[src/rtl/fft_stage_ctrl.sv]
// R2MDC single-stage controller: sequences delay-line fill, butterfly issue,
// commutator select and end-of-stream flush for one radix-2 MDC stage, and
// tags butterfly results with valid/start-of-frame after the butterfly latency.
// All per-cycle strobes are registered; they reflect the decision made at the
// preceding clock edge, so an accept at edge k is visible after edge k.
module fft_stage_ctrl #(
    parameter int N      = 16,
    parameter int STAGE  = 0,
    parameter int BF_LAT = 1
) (
    input  logic                   clk,
    input  logic                   rst_n,
    input  logic                   in_valid,
    input  logic                   in_sop,
    output logic                   in_ready,
    output logic                   dl_wr_en,
    output logic                   comm_sel,
    output logic                   bf_en,
    output logic [$clog2(N)-2:0]   tw_addr,
    output logic                   out_valid,
    output logic                   out_sop,
    output logic                   frame_err
);

    localparam int L     = $clog2(N);
    localparam int CW    = L - 1;
    localparam int FRAME = N / 2;
    localparam int D     = FRAME >> (STAGE + 1);
    localparam int LOGD  = $clog2(D);
    localparam int TWM   = N >> (STAGE + 1);

    localparam logic [CW-1:0] D_C     = CW'(D);
    localparam logic [CW-1:0] TW_MASK = CW'(TWM - 1);

    localparam logic [1:0] S_IDLE  = 2'd0;
    localparam logic [1:0] S_FILL  = 2'd1;
    localparam logic [1:0] S_RUN   = 2'd2;
    localparam logic [1:0] S_FLUSH = 2'd3;

    logic [1:0]    state, state_nxt;
    logic [CW-1:0] icnt, icnt_nxt;
    logic [CW-1:0] ocnt, ocnt_nxt;
    logic          accept;
    logic          issue;
    logic          wr;
    logic          err;
    logic          bf_sop;

    // Twiddle index for op number op: wraps at the stage's twiddle period and
    // is scaled by the stage index so all stages share one full-size ROM.
    function automatic logic [CW-1:0] tw_of(input logic [CW-1:0] op);
        return (op & TW_MASK) << STAGE;
    endfunction

    assign in_ready = (state != S_FLUSH);
    assign accept   = in_valid && in_ready;
    assign comm_sel = (state != S_IDLE) && icnt[LOGD];

    // Next-state, counter and strobe decisions for the coming edge.
    always_comb begin
        state_nxt = state;
        icnt_nxt  = icnt;
        ocnt_nxt  = ocnt;
        issue     = 1'b0;
        wr        = 1'b0;
        err       = 1'b0;
        case (state)
            S_IDLE: begin
                if (accept) begin
                    if (in_sop) begin
                        wr        = 1'b1;
                        icnt_nxt  = CW'(1);
                        ocnt_nxt  = '0;
                        state_nxt = (D == 1) ? S_RUN : S_FILL;
                    end else begin
                        err = 1'b1;
                    end
                end
            end
            S_FILL: begin
                if (accept) begin
                    wr = 1'b1;
                    if (in_sop) begin
                        // Early sop: drop the partial frame and refill from this pair.
                        err       = 1'b1;
                        icnt_nxt  = CW'(1);
                        ocnt_nxt  = '0;
                        state_nxt = (D == 1) ? S_RUN : S_FILL;
                    end else begin
                        icnt_nxt = icnt + 1'b1;
                        if (icnt + 1'b1 == D_C) begin
                            state_nxt = S_RUN;
                            ocnt_nxt  = '0;
                        end
                    end
                end
            end
            S_RUN: begin
                if (icnt == '0) begin
                    if (accept && in_sop) begin
                        // Back-to-back frame: the delay line is already primed.
                        wr       = 1'b1;
                        issue    = 1'b1;
                        icnt_nxt = icnt + 1'b1;
                        ocnt_nxt = ocnt + 1'b1;
                    end else begin
                        // Stream ended (or broke): first flush op issues right now
                        // so the butterfly stream stays gap-free.
                        err       = accept;
                        issue     = 1'b1;
                        wr        = 1'b1;
                        ocnt_nxt  = ocnt + 1'b1;
                        state_nxt = S_FLUSH;
                    end
                end else if (accept) begin
                    wr = 1'b1;
                    if (in_sop) begin
                        err       = 1'b1;
                        icnt_nxt  = CW'(1);
                        ocnt_nxt  = '0;
                        state_nxt = (D == 1) ? S_RUN : S_FILL;
                    end else begin
                        issue    = 1'b1;
                        icnt_nxt = icnt + 1'b1;
                        ocnt_nxt = ocnt + 1'b1;
                    end
                end
            end
            default: begin
                // FLUSH drains the remaining ops of the frame; ocnt wraps to 0
                // exactly after the D-th flush op, which ends the flush.
                if (ocnt != '0) begin
                    issue    = 1'b1;
                    wr       = 1'b1;
                    ocnt_nxt = ocnt + 1'b1;
                end else begin
                    state_nxt = S_IDLE;
                end
            end
        endcase
    end

    // State, counters and registered control strobes.
    always_ff @(posedge clk or negedge rst_n) begin
        if (!rst_n) begin
            state     <= S_IDLE;
            icnt      <= '0;
            ocnt      <= '0;
            bf_en     <= 1'b0;
            bf_sop    <= 1'b0;
            dl_wr_en  <= 1'b0;
            frame_err <= 1'b0;
            tw_addr   <= '0;
        end else begin
            state     <= state_nxt;
            icnt      <= icnt_nxt;
            ocnt      <= ocnt_nxt;
            bf_en     <= issue;
            bf_sop    <= issue && (ocnt == '0);
            dl_wr_en  <= wr;
            frame_err <= err;
            if (issue) begin
                tw_addr <= tw_of(ocnt);
            end
        end
    end

    generate
        if (BF_LAT == 0) begin : g_nolat
            assign out_valid = bf_en;
            assign out_sop   = bf_sop;
        end else begin : g_lat
            logic [BF_LAT-1:0] vld_p;
            logic [BF_LAT-1:0] sop_p;

            // Result-tag delay matching the butterfly pipeline depth.
            always_ff @(posedge clk or negedge rst_n) begin
                if (!rst_n) begin
                    vld_p <= '0;
                    sop_p <= '0;
                end else begin
                    vld_p[0] <= bf_en;
                    sop_p[0] <= bf_sop;
                    for (int i = 1; i < BF_LAT; i++) begin
                        vld_p[i] <= vld_p[i-1];
                        sop_p[i] <= sop_p[i-1];
                    end
                end
            end

            assign out_valid = vld_p[BF_LAT-1];
            assign out_sop   = sop_p[BF_LAT-1];
        end
    endgenerate

endmodule

[config.mk]
export PLATFORM = ihp-sg13g2
export DESIGN_NAME = fft_stage_ctrl
export DESIGN_NICKNAME = d
export VERILOG_FILES = /design/src/rtl/fft_stage_ctrl.sv
export SDC_FILE = /design/constraint.sdc
export NUM_CORES = 1
export LEC_CHECK = 0
export BUFFER_PORTS_ARGS = -buffer_cell sg13g2_buf_2
export CORE_AREA = 20 20 83 86
export CTS_BUF_LIST = sg13g2_buf_8 sg13g2_buf_16
export CTS_CLUSTER_SIZE = 8
export DETAILED_ROUTE_END_ITERATION = 12
export DIE_AREA = 0 0 103 106
export GPL_TIMING_DRIVEN = 0
export MAX_ROUTING_LAYER = Metal4
export PLACE_DENSITY = 0.69
export SYNTH_ARGS = -nofsm -noshare
export SYNTH_HDL_FRONTEND = slang
export SYNTH_SLANG_ARGS = --single-unit
export TNS_END_PERCENT = 100
[constraint.sdc]
create_clock -name clk -period 1.4 [get_ports clk]
set_input_delay 0.21 -clock clk [delete_from_list [all_inputs] [get_ports clk]]
set_output_delay 0.21 -clock clk [all_outputs]
set_load 0.1 [all_outputs]
# After elaboration in Yosys (flattened, before gate mapping)
# Index checks and enable logic that the tools add are counted.
# totals
mem_bits_ro	0
register_bits	17
latch_bits	0
memories	0
ram_bits	0
out_inout_bits	10
# op_classes
n_bitwise	0
shifts	0
n_div	0
mux	39
reduce_logical	15
n_eq_ne	12
multipliers	0
magnitude_cmp	0
addsub	2
# ops
cell	n
two-way mux 3 bit	15
one-hot mux 3 bit (3 select lines)	2
two-way mux 2 bit	8
!= test 3 bit (second input constant)	4
two-way mux 1 bit	10
!= test 2 bit (second input constant)	4
AND reduction 4 bit	2
adder 3 x 1 -> 3 bit (second input constant)	2
logical NOT 3 bit	2
one-hot mux 1 bit (3 select lines)	2
one-hot mux 2 bit (3 select lines)	1
AND reduction 6 bit	1
nonzero test 3 bit	2
logical AND 1 bit	4
!= test 4 x 1 -> 1 bit (second input constant)	1
nonzero test 4 bit	1
equality test 3 bit (second input constant)	1
equality test 2 x 1 -> 1 bit (second input constant)	1
equality test 2 bit (second input constant)	1
logical NOT 2 bit	1
one-hot mux 1 bit (2 select lines)	1
nonzero test 2 bit	1
OR reduction 2 bit	1

# Logic depth before layout (Yosys ltp)
# Gate-level depths: netlist (run 1).
# logic_depth
ltp_word	6
mapped_depth	6
depth_no_buf	5

# Worst setup path before layout (run 1)
# OpenSTA, ideal clock, no wires.
# synth_path
path_type	register to output
from	register state[0]
to	output comm_sel
arrival_ns	0.972
setup_slack_ns	0.218
path_buffers	1
t_required_ns	1.190
path_stages_with_launch	4
cell_sequence	dfrbpq_1 > buf_2 > nor2_1 > nor2b_1
# synth_via
elab_chain_len	2
# synth_lines
element	line_no	rtl
from (decl)	40	logic [1:0] state, state_nxt;
from (signal assigned)	155	state <= state_nxt;
nonzero test 2 bit	57	assign comm_sel = (state != S_IDLE) && icnt[LOGD];
logical AND 1 bit	57	
to (decl)	17	output logic comm_sel,
# No other way between the ends.

# Worst setup path in the final report (run 1)
# Ends and elaborated chain as after synthesis.

==> summary.txt, run 1 <==
Final ANT Viol Nets: 0
Placed Cells: 114
MaxCap Viol Count: 0
Slowest-stage cell, CP: buf_2
Pwr Density: 1129 nW/um2
FMAX: 0.8498 GHz
total CTS buffers: 5
r2r startpoint: state[0]$_DFFE_PN0P_
Clock Latency Late Sink: 0.14 ns
Final Non-Filler Cells: 122
WS Path Type: register to primary output
RSZ-0062 raised after global routing: false
Yosys reg bits: 17
DR WL Metal4: 135 um
Flop pwr share: 0.444
TNS Setup: 0 ns
Setup Buffers After CTS: 0
Core Box Area: 3774 um2
clk sinks: 17
largest net degree at the start of global routing: 9
sw frac: 0.3541
CTS clk-pin slew, worst paths: 0.02 ns
final instance area: 1863 um2
Netlist Area Pre-Place: 1584 um2
Antenna diodes: 0
DR WL Metal3: 1152 um
crit-path max cell delay: 0.22 ns
count leader, synth: dfrbpq_1
skew final: 0.001470 ns
top-level I/O count: 14
Cells after Synth: 97
fin util: 0.4938
max-fanout violation count: 0
Worst Path Buf+Inv: 3
Final Cycle Share: 0.8405
r2r endpoint: ocnt[1]$_DFFE_PN0P_
GRT Total Usage: 0.05279
sequential share of the synthesized area: 0.5258
area leader, netlist: dfrbpq_1
die height: 106 um
internal reg-to-reg setup slack: 0.23 ns
CTS tree: built
H-tree levels: 2
Synth-to-Final Area Change: 17.64%
# DRC: 0
synth warn: 1
CP Cell Sequence: buf_2, buf_1, nor2_1, nor2b_1, buf_2
routed vias/inst: 5.975
Mapped Nets: 101
reg2reg path depth: 7
fin crit period: 1.177 ns
count of cell types in the netlist: 24
Comb pwr share: 0.365
worst slew pin tran: 0.2674 ns
wl on Metal2: 1478 um
ys flop type: dfrbpq_1
max-slew violation count: 0
Post-DP Area: 1729 um2
CP endpoint kind: primary output
Crit path required time: 1.19 ns
RD Place Congestion: 0.6079
first-pass GRT wire length: 4413 um
worst hold slack: 0.1894 ns
final setup violation count: 0
number of tapcells: 0
final hold vios: 0
Initial Util: 0.4197
top cell type's share of synthesized area: 0.5258
Port-buffer cells: 12
most common library cells after synthesis: 17 x dfrbpq_1, 15 x o21ai_1, 12 x nand2_1
Final nets: 125
P_sw: 0.7450 mW
internal cell power: 1.359 mW
Final HPWL DP: 2140 um
TritonRoute pass-1 iters: 4
WL/cell: 22.67 um
WP data arrival: 0.97 ns
Initial DRC Count: 61
layout cell share with drive strength beyond 1: 0.1803
die width: 103 um
Hold Crit Start: bf_sop$_DFF_PN0_
vias in the first global route: 708
root buf cell: buf_8
hold depth: 0
run status: completed
most frequent CP cell: buf_2
hold endpoint: out_sop$_DFF_PN0_
Clock power frac: 0.190
FP Rows: 16
crit path max fanout: 8
Post-CTS Hold Buffers: 0
CP Launch Type: register
leakage power: 130.0 nW
Die ar.: 10,920 um2
post-CTS sizing: 0
vias post-DR: 729
worst hold path class: register to register
cell family with most CP delay: buffers and inverters
worst vdd ir: 10.62 mV
normalized max-slew margin: 0.8933
Synth area leaders: dfrbpq_1 53%, o21ai_1 8.6%, nand2_1 5.5%
CTS max path bufs: 2
initial antenna violation count: 0
final wirelength: 2766 um
Overflow after GRT: 0
Avg Cell Area, Syn: 16.33 um2
==> worst max path at each step <==
stage / start / endpoint / slack [ns] / cells past startpoint
floorplan: state[0]$_DFFE_PN0P_ / comm_sel / 0.22 / 3
global placement: icnt[2]$_DFFE_PN0P_ / tw_addr[2]$_DFFE_PN0P_ / 0.28 / 4
detailed placement: in_sop / tw_addr[1]$_DFFE_PN0P_ / 0.21 / 6
CTS: state[0]$_DFFE_PN0P_ / comm_sel / 0.21 / 5
global route: state[0]$_DFFE_PN0P_ / ocnt[1]$_DFFE_PN0P_ / 0.13 / 7
finish: state[0]$_DFFE_PN0P_ / comm_sel / 0.22 / 5
==> logic make-up (layout without fill, tap and decap cells) <==
group	Yosys count	after routing	share of synthesized area
buffers and inverters	10	35	0.04582
XOR/XNOR	1	1	0.009165
AO/OA/AOI/OAI	24	24	0.1488
multiplexers	4	4	0.04582
flip-flops	17	17	0.5258
AND/OR/NAND/NOR	41	41	0.2245
==> layout make-up <==
class                      instances  area (um2)
timing repair buffer              17       145.2
clock inverter                     3       16.33
sequential                        17       832.8
fill                             221        1911
multi-input combinational         70       678.6
buffer                             4       39.92
inverter                           6       32.66
clock buffer                       5       117.9
==> through the flow <==
stage | setup WS [ns] | total power, mW
after floorplan | 0.2180 | 1.536
after global placement | 0.2772 | 1.677
after detailed placement | 0.2132 | 1.712
after CTS | 0.2112 | 2.120
after global routing | 0.1323 | 2.198
final | 0.2233 | 2.104
==> state kept, by name, indices dropped and copies added, names as in the netlist <==
name and flops:
bf_en 1, state 2, bf_sop 1, frame_err 1
icnt 3, ocnt 3, out_sop 1, tw_addr 3
dl_wr_en 1, out_valid 1
==> power groups by stage <==
stage	Combinational [mW]	Clock (mW)	Sequential (mW)
6_report	0.769	0.400	0.935
5_1_grt	0.821	0.430	0.947
2_1_floorplan	0.416	0	1.12
3_5_place_dp	0.773	0	0.939
3_3_place_gp	0.743	0	0.934
4_1_cts	0.773	0.410	0.936
==> cells in the final DEF, fill, tap and decap left out <==
| master | count |
|---|---|
| nor2_1 | 9 |
| buf_1 | 6 |
| nand3b_1 | 1 |
| or3_1 | 1 |
| nor3_2 | 1 |
| nor3_1 | 4 |
| buf_8 | 5 |
| nand2b_1 | 3 |
| nor4_1 | 1 |
| mux2_1 | 4 |
| buf_2 | 14 |
| o21ai_1 | 15 |
| nand3_1 | 1 |
| buf_4 | 1 |
| a22oi_1 | 4 |
| or2_1 | 2 |
| dfrbpq_1 | 17 |
| xor2_1 | 1 |
| nand2_1 | 12 |
| and2_1 | 2 |
| nor2b_1 | 3 |
| inv_1 | 9 |
| nand2b_2 | 1 |
| a21oi_1 | 3 |
| a221oi_1 | 2 |
==> routing by layer <==
layer,vias up,GRT usage,share of wire
Metal1,396,-,-
Metal2,300,0.09931,0.53
Metal5,-,-,0
Metal4,0,0,0.049
Metal3,33,0.05727,0.42
Power figures use the tool's default switching activity.
==> inputs of run 2 (changes only) <==
--- a/config.mk
+++ b/config.mk
@@ -13,7 +13,7 @@
 export DIE_AREA = 0 0 103 106
 export GPL_TIMING_DRIVEN = 0
 export MAX_ROUTING_LAYER = Metal4
-export PLACE_DENSITY = 0.69
+export PLACE_DENSITY = 0.71
 export SYNTH_ARGS = -nofsm -noshare
 export SYNTH_HDL_FRONTEND = slang
 export SYNTH_SLANG_ARGS = --single-unit
==> constraint.sdc (replaced) <==
create_clock -name clk -period 1.05 [get_ports clk]
set_input_delay 0.1575 -clock clk [delete_from_list [all_inputs] [get_ports clk]]
set_output_delay 0.1575 -clock clk [all_outputs]
set_load 0.1 [all_outputs]
==> run 2 against run 1 <==
Clock skew barely moved. Setup slack got worse by 0.20 ns. Combinational power rose by 55%. Sequential power rose by 33%. Clock-buffer cell count did not move. Global-route usage rose by 0.41 points. Die area did not move. Via count rose by 9.9%. Clock power rose by 34%. Highest routed layer unchanged.
==> summary.txt, run 2 (synthesis gave the netlist of run 1 again) <==
Post-DP Area: 1733 um2 (+0.21%)
Hold Crit Start: in_sop
Initial Util: 0.4197 (unchanged)
CTS clk-pin slew, worst paths: 0.02 ns (about the same)
fin util: 0.5327 (+0.03894)
number of tapcells: 0 (unchanged)
Top Registers: icnt (3), ocnt (3), tw_addr (3)
WS Path Type: register to register
register area: 840.1 um2 (+0.87%)
Pwr Density: 1475 nW/um2 (+31%)
Core Box Area: 3774 um2 (unchanged)
total CTS buffers: 5 (unchanged)
Worst Setup Slack, final: 0.02478 ns (-0.1985 ns)
most frequent CP cell: o21ai_1
fin crit period: 1.025 ns
H-tree levels: 2 (unchanged)
skew final: 0.001509 ns (+0.00003972 ns)
Clock Latency Late Sink: 0.14 ns (about the same)
clk sinks: 17 (unchanged)
initial antenna violation count: 0 (unchanged)
CP Cell Sequence: buf_2, buf_4, inv_1, nor4_2, o21ai_1, o21ai_1, o21ai_1
worst vdd ir: 10.21 mV (-3.9%)
RD Place Congestion: 0.6144 (+1.1%)
WL/cell: 22.30 um (-1.7%)
max-fanout violation count: 0 (unchanged)
final wirelength: 2943 um (+6.4%)
hold endpoint: icnt[1]$_DFFE_PN0P_
routed vias/inst: 6.068 (+1.6%)
FMAX: 0.9754 GHz
WP data arrival: 1.04 ns (+0.07 ns)
Slowest-stage cell, CP: dfrbpq_2
TritonRoute pass-1 iters: 4 (unchanged)
normalized max-slew margin: 0.9126 (+0.01922)
crit path max fanout: 8 (unchanged)
Fill cells: 210 (-5.0%)
final setup violation count: 0 (unchanged)
worst hold path class: input pin to register
reg2reg path depth: 7 (unchanged)
vias in the first global route: 815 (+15%)
Crit path required time: 1.07 ns (-0.12 ns)
run status: completed
TNS Setup: 0 ns (unchanged)
r2r endpoint: ocnt[2]$_DFFE_PN0P_
Post-CTS Hold Buffers: 0 (unchanged)
die width: 103 um (unchanged)
internal reg-to-reg setup slack: 0.02 ns (-0.21 ns)
FP Rows: 16 (unchanged)
top-level I/O count: 14 (unchanged)
Worst Path Buf+Inv: 3 (unchanged)
Final Cycle Share: 0.9764
vias post-DR: 801 (+9.9%)
leakage power: 122.8 nW (-5.6%)
# DRC: 0 (unchanged)
Final HPWL DP: 2105 um (-1.6%)
worst slew pin tran: 0.2192 ns (-0.04819 ns)
final hold vios: 0 (unchanged)
Overflow after GRT: 0 (unchanged)
CTS tree: built
CP Launch Type: register
commonest cells after routing, fill and taps aside: 15 x buf_2, 15 x o21ai_1, 13 x dfrbpq_1
first-pass GRT wire length: 4766 um (+8.0%)
MaxCap Viol Count: 0 (unchanged)
GRT Total Usage: 0.05685 (+0.004061)
Final ANT Viol Nets: 0 (unchanged)
die height: 106 um (unchanged)
max-slew violation count: 0 (unchanged)
Antenna diodes: 0 (unchanged)
final instance area: 2010 um2 (+7.9%)
Placement Setup Slack: -0.1290 ns (-0.3422 ns)
largest net degree at the start of global routing: 9 (unchanged)
hold depth: 2 (+2)
Final nets: 135 (+8.0%)
CP endpoint kind: register
root buf cell: buf_8
Initial DRC Count: 70 (+15%)
Port-buffer cells: 12 (unchanged)
area of the multi-input gates: 707.6 um2 (+4.3%)
crit-path max cell delay: 0.20 ns (-0.02 ns)
r2r startpoint: state[0]$_DFFE_PN0P_
layout cell share with drive strength beyond 1: 0.2652 (+0.08482)
CTS max path bufs: 2 (unchanged)
cell family with most CP delay: compound AO/OA/AOI/OAI gates
Synth-to-Final Area Change: 26.92%
RSZ-0062 raised after global routing: true
Die ar.: 10,920 um2 (unchanged)
-- run 2: changes by cell type in the layout (fill, tap and decap cells not counted), moves of 2 or more --
cell / delta
nor3_1: -2
buf_4: +2
nor3_2: +2
buf_1: +6
dfrbpq_2: +4
dfrbpq_1: -4
-- run 2: final cells by class --
class,instances,share of cell area
buffer,4,0.01986
clock buffer,5,0.05866
clock inverter,3,0.008123
inverter,6,0.01895
multi-input combinational,70,0.3520
sequential,17,0.4179
timing repair buffer,27,0.1245
-- run 2: how the worst max path moves through the flow --
| stage | start | to | cells past startpoint |
|---|---|---|---|
| after floorplan | icnt[2]$_DFFE_PN0P_ | tw_addr[0]$_DFFE_PN0P_ | 4 |
| after global placement | icnt[2]$_DFFE_PN0P_ | tw_addr[2]$_DFFE_PN0P_ | 4 |
| after detailed placement | ocnt[0]$_DFFE_PN0P_ | tw_addr[1]$_DFFE_PN0P_ | 4 |
| after CTS | icnt[1]$_DFFE_PN0P_ | tw_addr[1]$_DFFE_PN0P_ | 6 |
| after global routing | icnt[0]$_DFFE_PN0P_ | ocnt[2]$_DFFE_PN0P_ | 6 |
| final | state[0]$_DFFE_PN0P_ | ocnt[2]$_DFFE_PN0P_ | 7 |
-- run 2: per-stage QoR --
step,power (mW),hold slack [ns],std cells
2_1_floorplan,2.056,0.1836,97
6_report,2.966,0.1849,132
5_1_grt,3.098,0.1975,132
4_1_cts,2.911,0.1827,129
3_3_place_gp,2.237,0.1840,109
3_5_place_dp,2.283,0.1883,114
-- run 2: repair_timing --
action / 4_1_cts / 5_1_grt
setup buffers: 7 / 3
resized for setup: 6 / 8
setup endpoints to repair: 9 / 11
pin swaps: 4 / 5
-- run 2: worst reg2reg max path: stages, from the launching register on --
cell	delay (ns)
dfrbpq_2	0.20
buf_2	0.09
buf_4	0.12
inv_1	0.06
nor4_2	0.14
o21ai_1	0.13
o21ai_1	0.11
o21ai_1	0.06
-- run 2: report_power, final --
| group | switching [mW] | internal [mW] | total, mW |
|---|---|---|---|
| Clock | 0.177 | 0.358 | 0.536 |
| Sequential | 0.0863 | 1.15 | 1.24 |
| Combinational | 0.785 | 0.406 | 1.19 |
-- run 2: metal layers --
layer   part of all wire  wire length [um]  vias to the layer above  GRT usage
Metal3              0.44              1300                       22    0.06287
Metal4             0.047               137                        0          0
Metal5                 0                 0                        -          -
Metal2              0.51              1505                      363     0.1053
Metal1                 -                 -                      416          -
==> inputs of run 3 (changes only) <==
--- a/config.mk
+++ b/config.mk
@@ -13,7 +13,7 @@
 export DIE_AREA = 0 0 103 106
 export GPL_TIMING_DRIVEN = 0
 export MAX_ROUTING_LAYER = Metal4
-export PLACE_DENSITY = 0.71
+export PLACE_DENSITY_LB_ADDON = 0.08
 export SYNTH_ARGS = -nofsm -noshare
 export SYNTH_HDL_FRONTEND = slang
 export SYNTH_SLANG_ARGS = --single-unit
==> run 3 against run 2 <==
Cell area rose by 2.3%. Setup slack got worse by 0.012 ns. Non-clock buffer count rose by 3. Worst hold slack got worse by 0.0039 ns. Clock power barely moved. Sequential power barely moved. Global-route usage fell by 0.20 points. Critical path depth fell by 1.
==> summary.txt, run 3 (synthesis gave the netlist of run 1 again) <==
worst vdd ir: 7.499 mV (-27%)
FP Rows: 16 (unchanged)
wl on Metal2: 1375 um (-8.6%)
initial antenna violation count: 0 (unchanged)
final hold vios: 0 (unchanged)
MaxCap Viol Count: 0 (unchanged)
FMAX: 0.9639 GHz (-1.2%)
Synth-to-Final Area Change: 29.90%
number of tapcells: 0 (unchanged)
Top Registers: icnt (3), ocnt (3), tw_addr (3)
internal cell power: 1.976 mW (+3.1%)
WL/cell: 20.60 um (-7.6%)
largest net degree at the start of global routing: 9 (unchanged)
Core Box Area: 3774 um2 (unchanged)
die height: 106 um (unchanged)
top-level I/O count: 14 (unchanged)
Hold Crit Start: in_sop
GR peak layer: Metal2
Die ar.: 10,920 um2 (unchanged)
total CTS buffers: 5 (unchanged)
worst hold slack: 0.1810 ns (-0.003904 ns)
vias post-DR: 777 (-3.0%)
root buf cell: buf_8
die width: 103 um (unchanged)
final setup violation count: 0 (unchanged)
final wirelength: 2781 um (-5.5%)
Final nets: 138 (+2.2%)
TNS Setup: 0 ns (unchanged)
GRT Metal3 Usage: 0.06090 (-0.001975)
skew final: 0.001415 ns (-0.00009390 ns)
CTS clk-pin slew, worst paths: 0.02 ns (about the same)
Final Cycle Share: 0.9880 (+0.01163)
Clock power frac: 0.177 (-0.004)
CP endpoint kind: register
Antenna diodes: 0 (unchanged)
Post-CTS Hold Buffers: 0 (unchanged)
# DRC: 0 (unchanged)
TritonRoute pass-1 iters: 4 (unchanged)
Port-buffer cells: 12 (unchanged)
Pwr Density: 1461 nW/um2 (-1.0%)
fin crit period: 1.037 ns (+0.01222 ns)
Final ANT Viol Nets: 0 (unchanged)
Metal2 Use GR: 0.1011 (-0.004138)
P_sw: 1.029 mW (-1.9%)
Initial Util: 0.4197 (unchanged)
Clock Latency Late Sink: 0.14 ns (about the same)
Flop pwr share: 0.414 (-0.004)
H-tree levels: 2 (unchanged)
Crit path required time: 1.07 ns (about the same)
r2r startpoint: icnt[1]$_DFFE_PN0P_
DR WL Metal4: 124 um (-9.5%)
clk sinks: 17 (unchanged)
CP Launch Type: register
GRT Metal4 Usage: 0 (unchanged)
CTS max path bufs: 2 (unchanged)
DR WL Metal3: 1281 um (-1.5%)
Final HPWL DP: 2020 um (-4.0%)
final instance area: 2058 um2 (+2.3%)
RD Place Congestion: 0.5936 (-3.4%)
Comb pwr share: 0.409 (+0.008)
routed vias/inst: 5.756 (-5.2%)
WP data arrival: 1.06 ns (+0.02 ns)
layout cell share with drive strength beyond 1: 0.2593 (-0.005892)
max-fanout violation count: 0 (unchanged)
crit path max fanout: 5 (-3)
worst hold path class: input pin to register
RSZ-0062 raised after global routing: true
run status: completed
most common cell after layout, fill and taps aside: buf_1
Overflow after GRT: 0 (unchanged)
commonest cells after routing, fill and taps aside: 16 x buf_1, 15 x o21ai_1, 14 x buf_2
crit path launch: icnt[1]$_DFFE_PN0P_
first-pass GRT wire length: 4507 um (-5.4%)
power after layout: 3.005 mW (+1.3%)
worst slew pin tran: 0.2297 ns (+0.01048 ns)
leakage power: 118.9 nW (-3.2%)
Post-DP Area: 1733 um2 (unchanged)
WS Path Type: register to register
max-slew violation count: 0 (unchanged)
vias in the first global route: 776 (-4.8%)
GRT Total Usage: 0.05482 (-0.002030)
sw frac: 0.3424 (-0.01109)
normalized max-slew margin: 0.9084 (-0.004179)
Initial DRC Count: 76 (+8.6%)
CTS tree: built
## run 3: worst max-delay path, stage by stage, from the launching register on
cell and delay, ns:
dfrbpq_2 0.19, or3_1 0.16, a221oi_1 0.16, buf_2 0.13, nand2b_2 0.06, buf_4 0.09
mux2_1 0.13
## run 3: per-stage QoR
stage	util	setup WS, ns	cells
2_1_floorplan	-	0.05032	97
3_3_place_gp	0.4495	-0.1022	109
3_5_place_dp	0.4591	-0.1495	114
4_1_cts	0.5207	0.0008755	130
5_1_grt	0.5452	-0.05663	135
6_report	0.5452	0.01256	135
## run 3: worst paths after layout
check	cells past startpoint	end	slack, ns
setup / recovery	6	tw_addr[2]$_DFFE_PN0P_	0.01
setup reg to reg	6	tw_addr[2]$_DFFE_PN0P_	0.01
hold reg to reg	0	out_sop$_DFF_PN0_	0.19
hold / removal	2	icnt[1]$_DFFE_PN0P_	0.18
max in group asynchronous	2	tw_addr[0]$_DFFE_PN0P_	0.57
min in group asynchronous	1	out_valid$_DFF_PN0_	0.20
## run 3: layout make-up
cell class	count	area, um2
fillers	220	1716
plain buffers	4	54.43
clock inverters	3	16.33
flip-flops and latches	17	843.7
clock buffers	5	117.9
inverters	6	38.10
repair buffers	30	286.7
multi-input cells	70	700.4
## run 3: power by group through the flow
stage                     clock (mW)  combinational (mW)  sequential, mW
final                          0.533                1.23            1.24
after global routing           0.577                1.31            1.26
after CTS                      0.544                1.12            1.24
after detailed placement           0                1.03            1.25
after global placement             0                1.01            1.24
after floorplan                    0               0.562            1.49
## run 3: routing by layer
layer   share of wire  up-vias
Metal2           0.49      338
Metal4          0.045        0
Metal1              -      420
Metal5              0        -
Metal3           0.46       19
## run 3: timing repair
item	CTS	global route
setup buffers	8	5
pin swaps	6	6
endpoints found under the setup margin	8	8
gates resized for setup	7	8
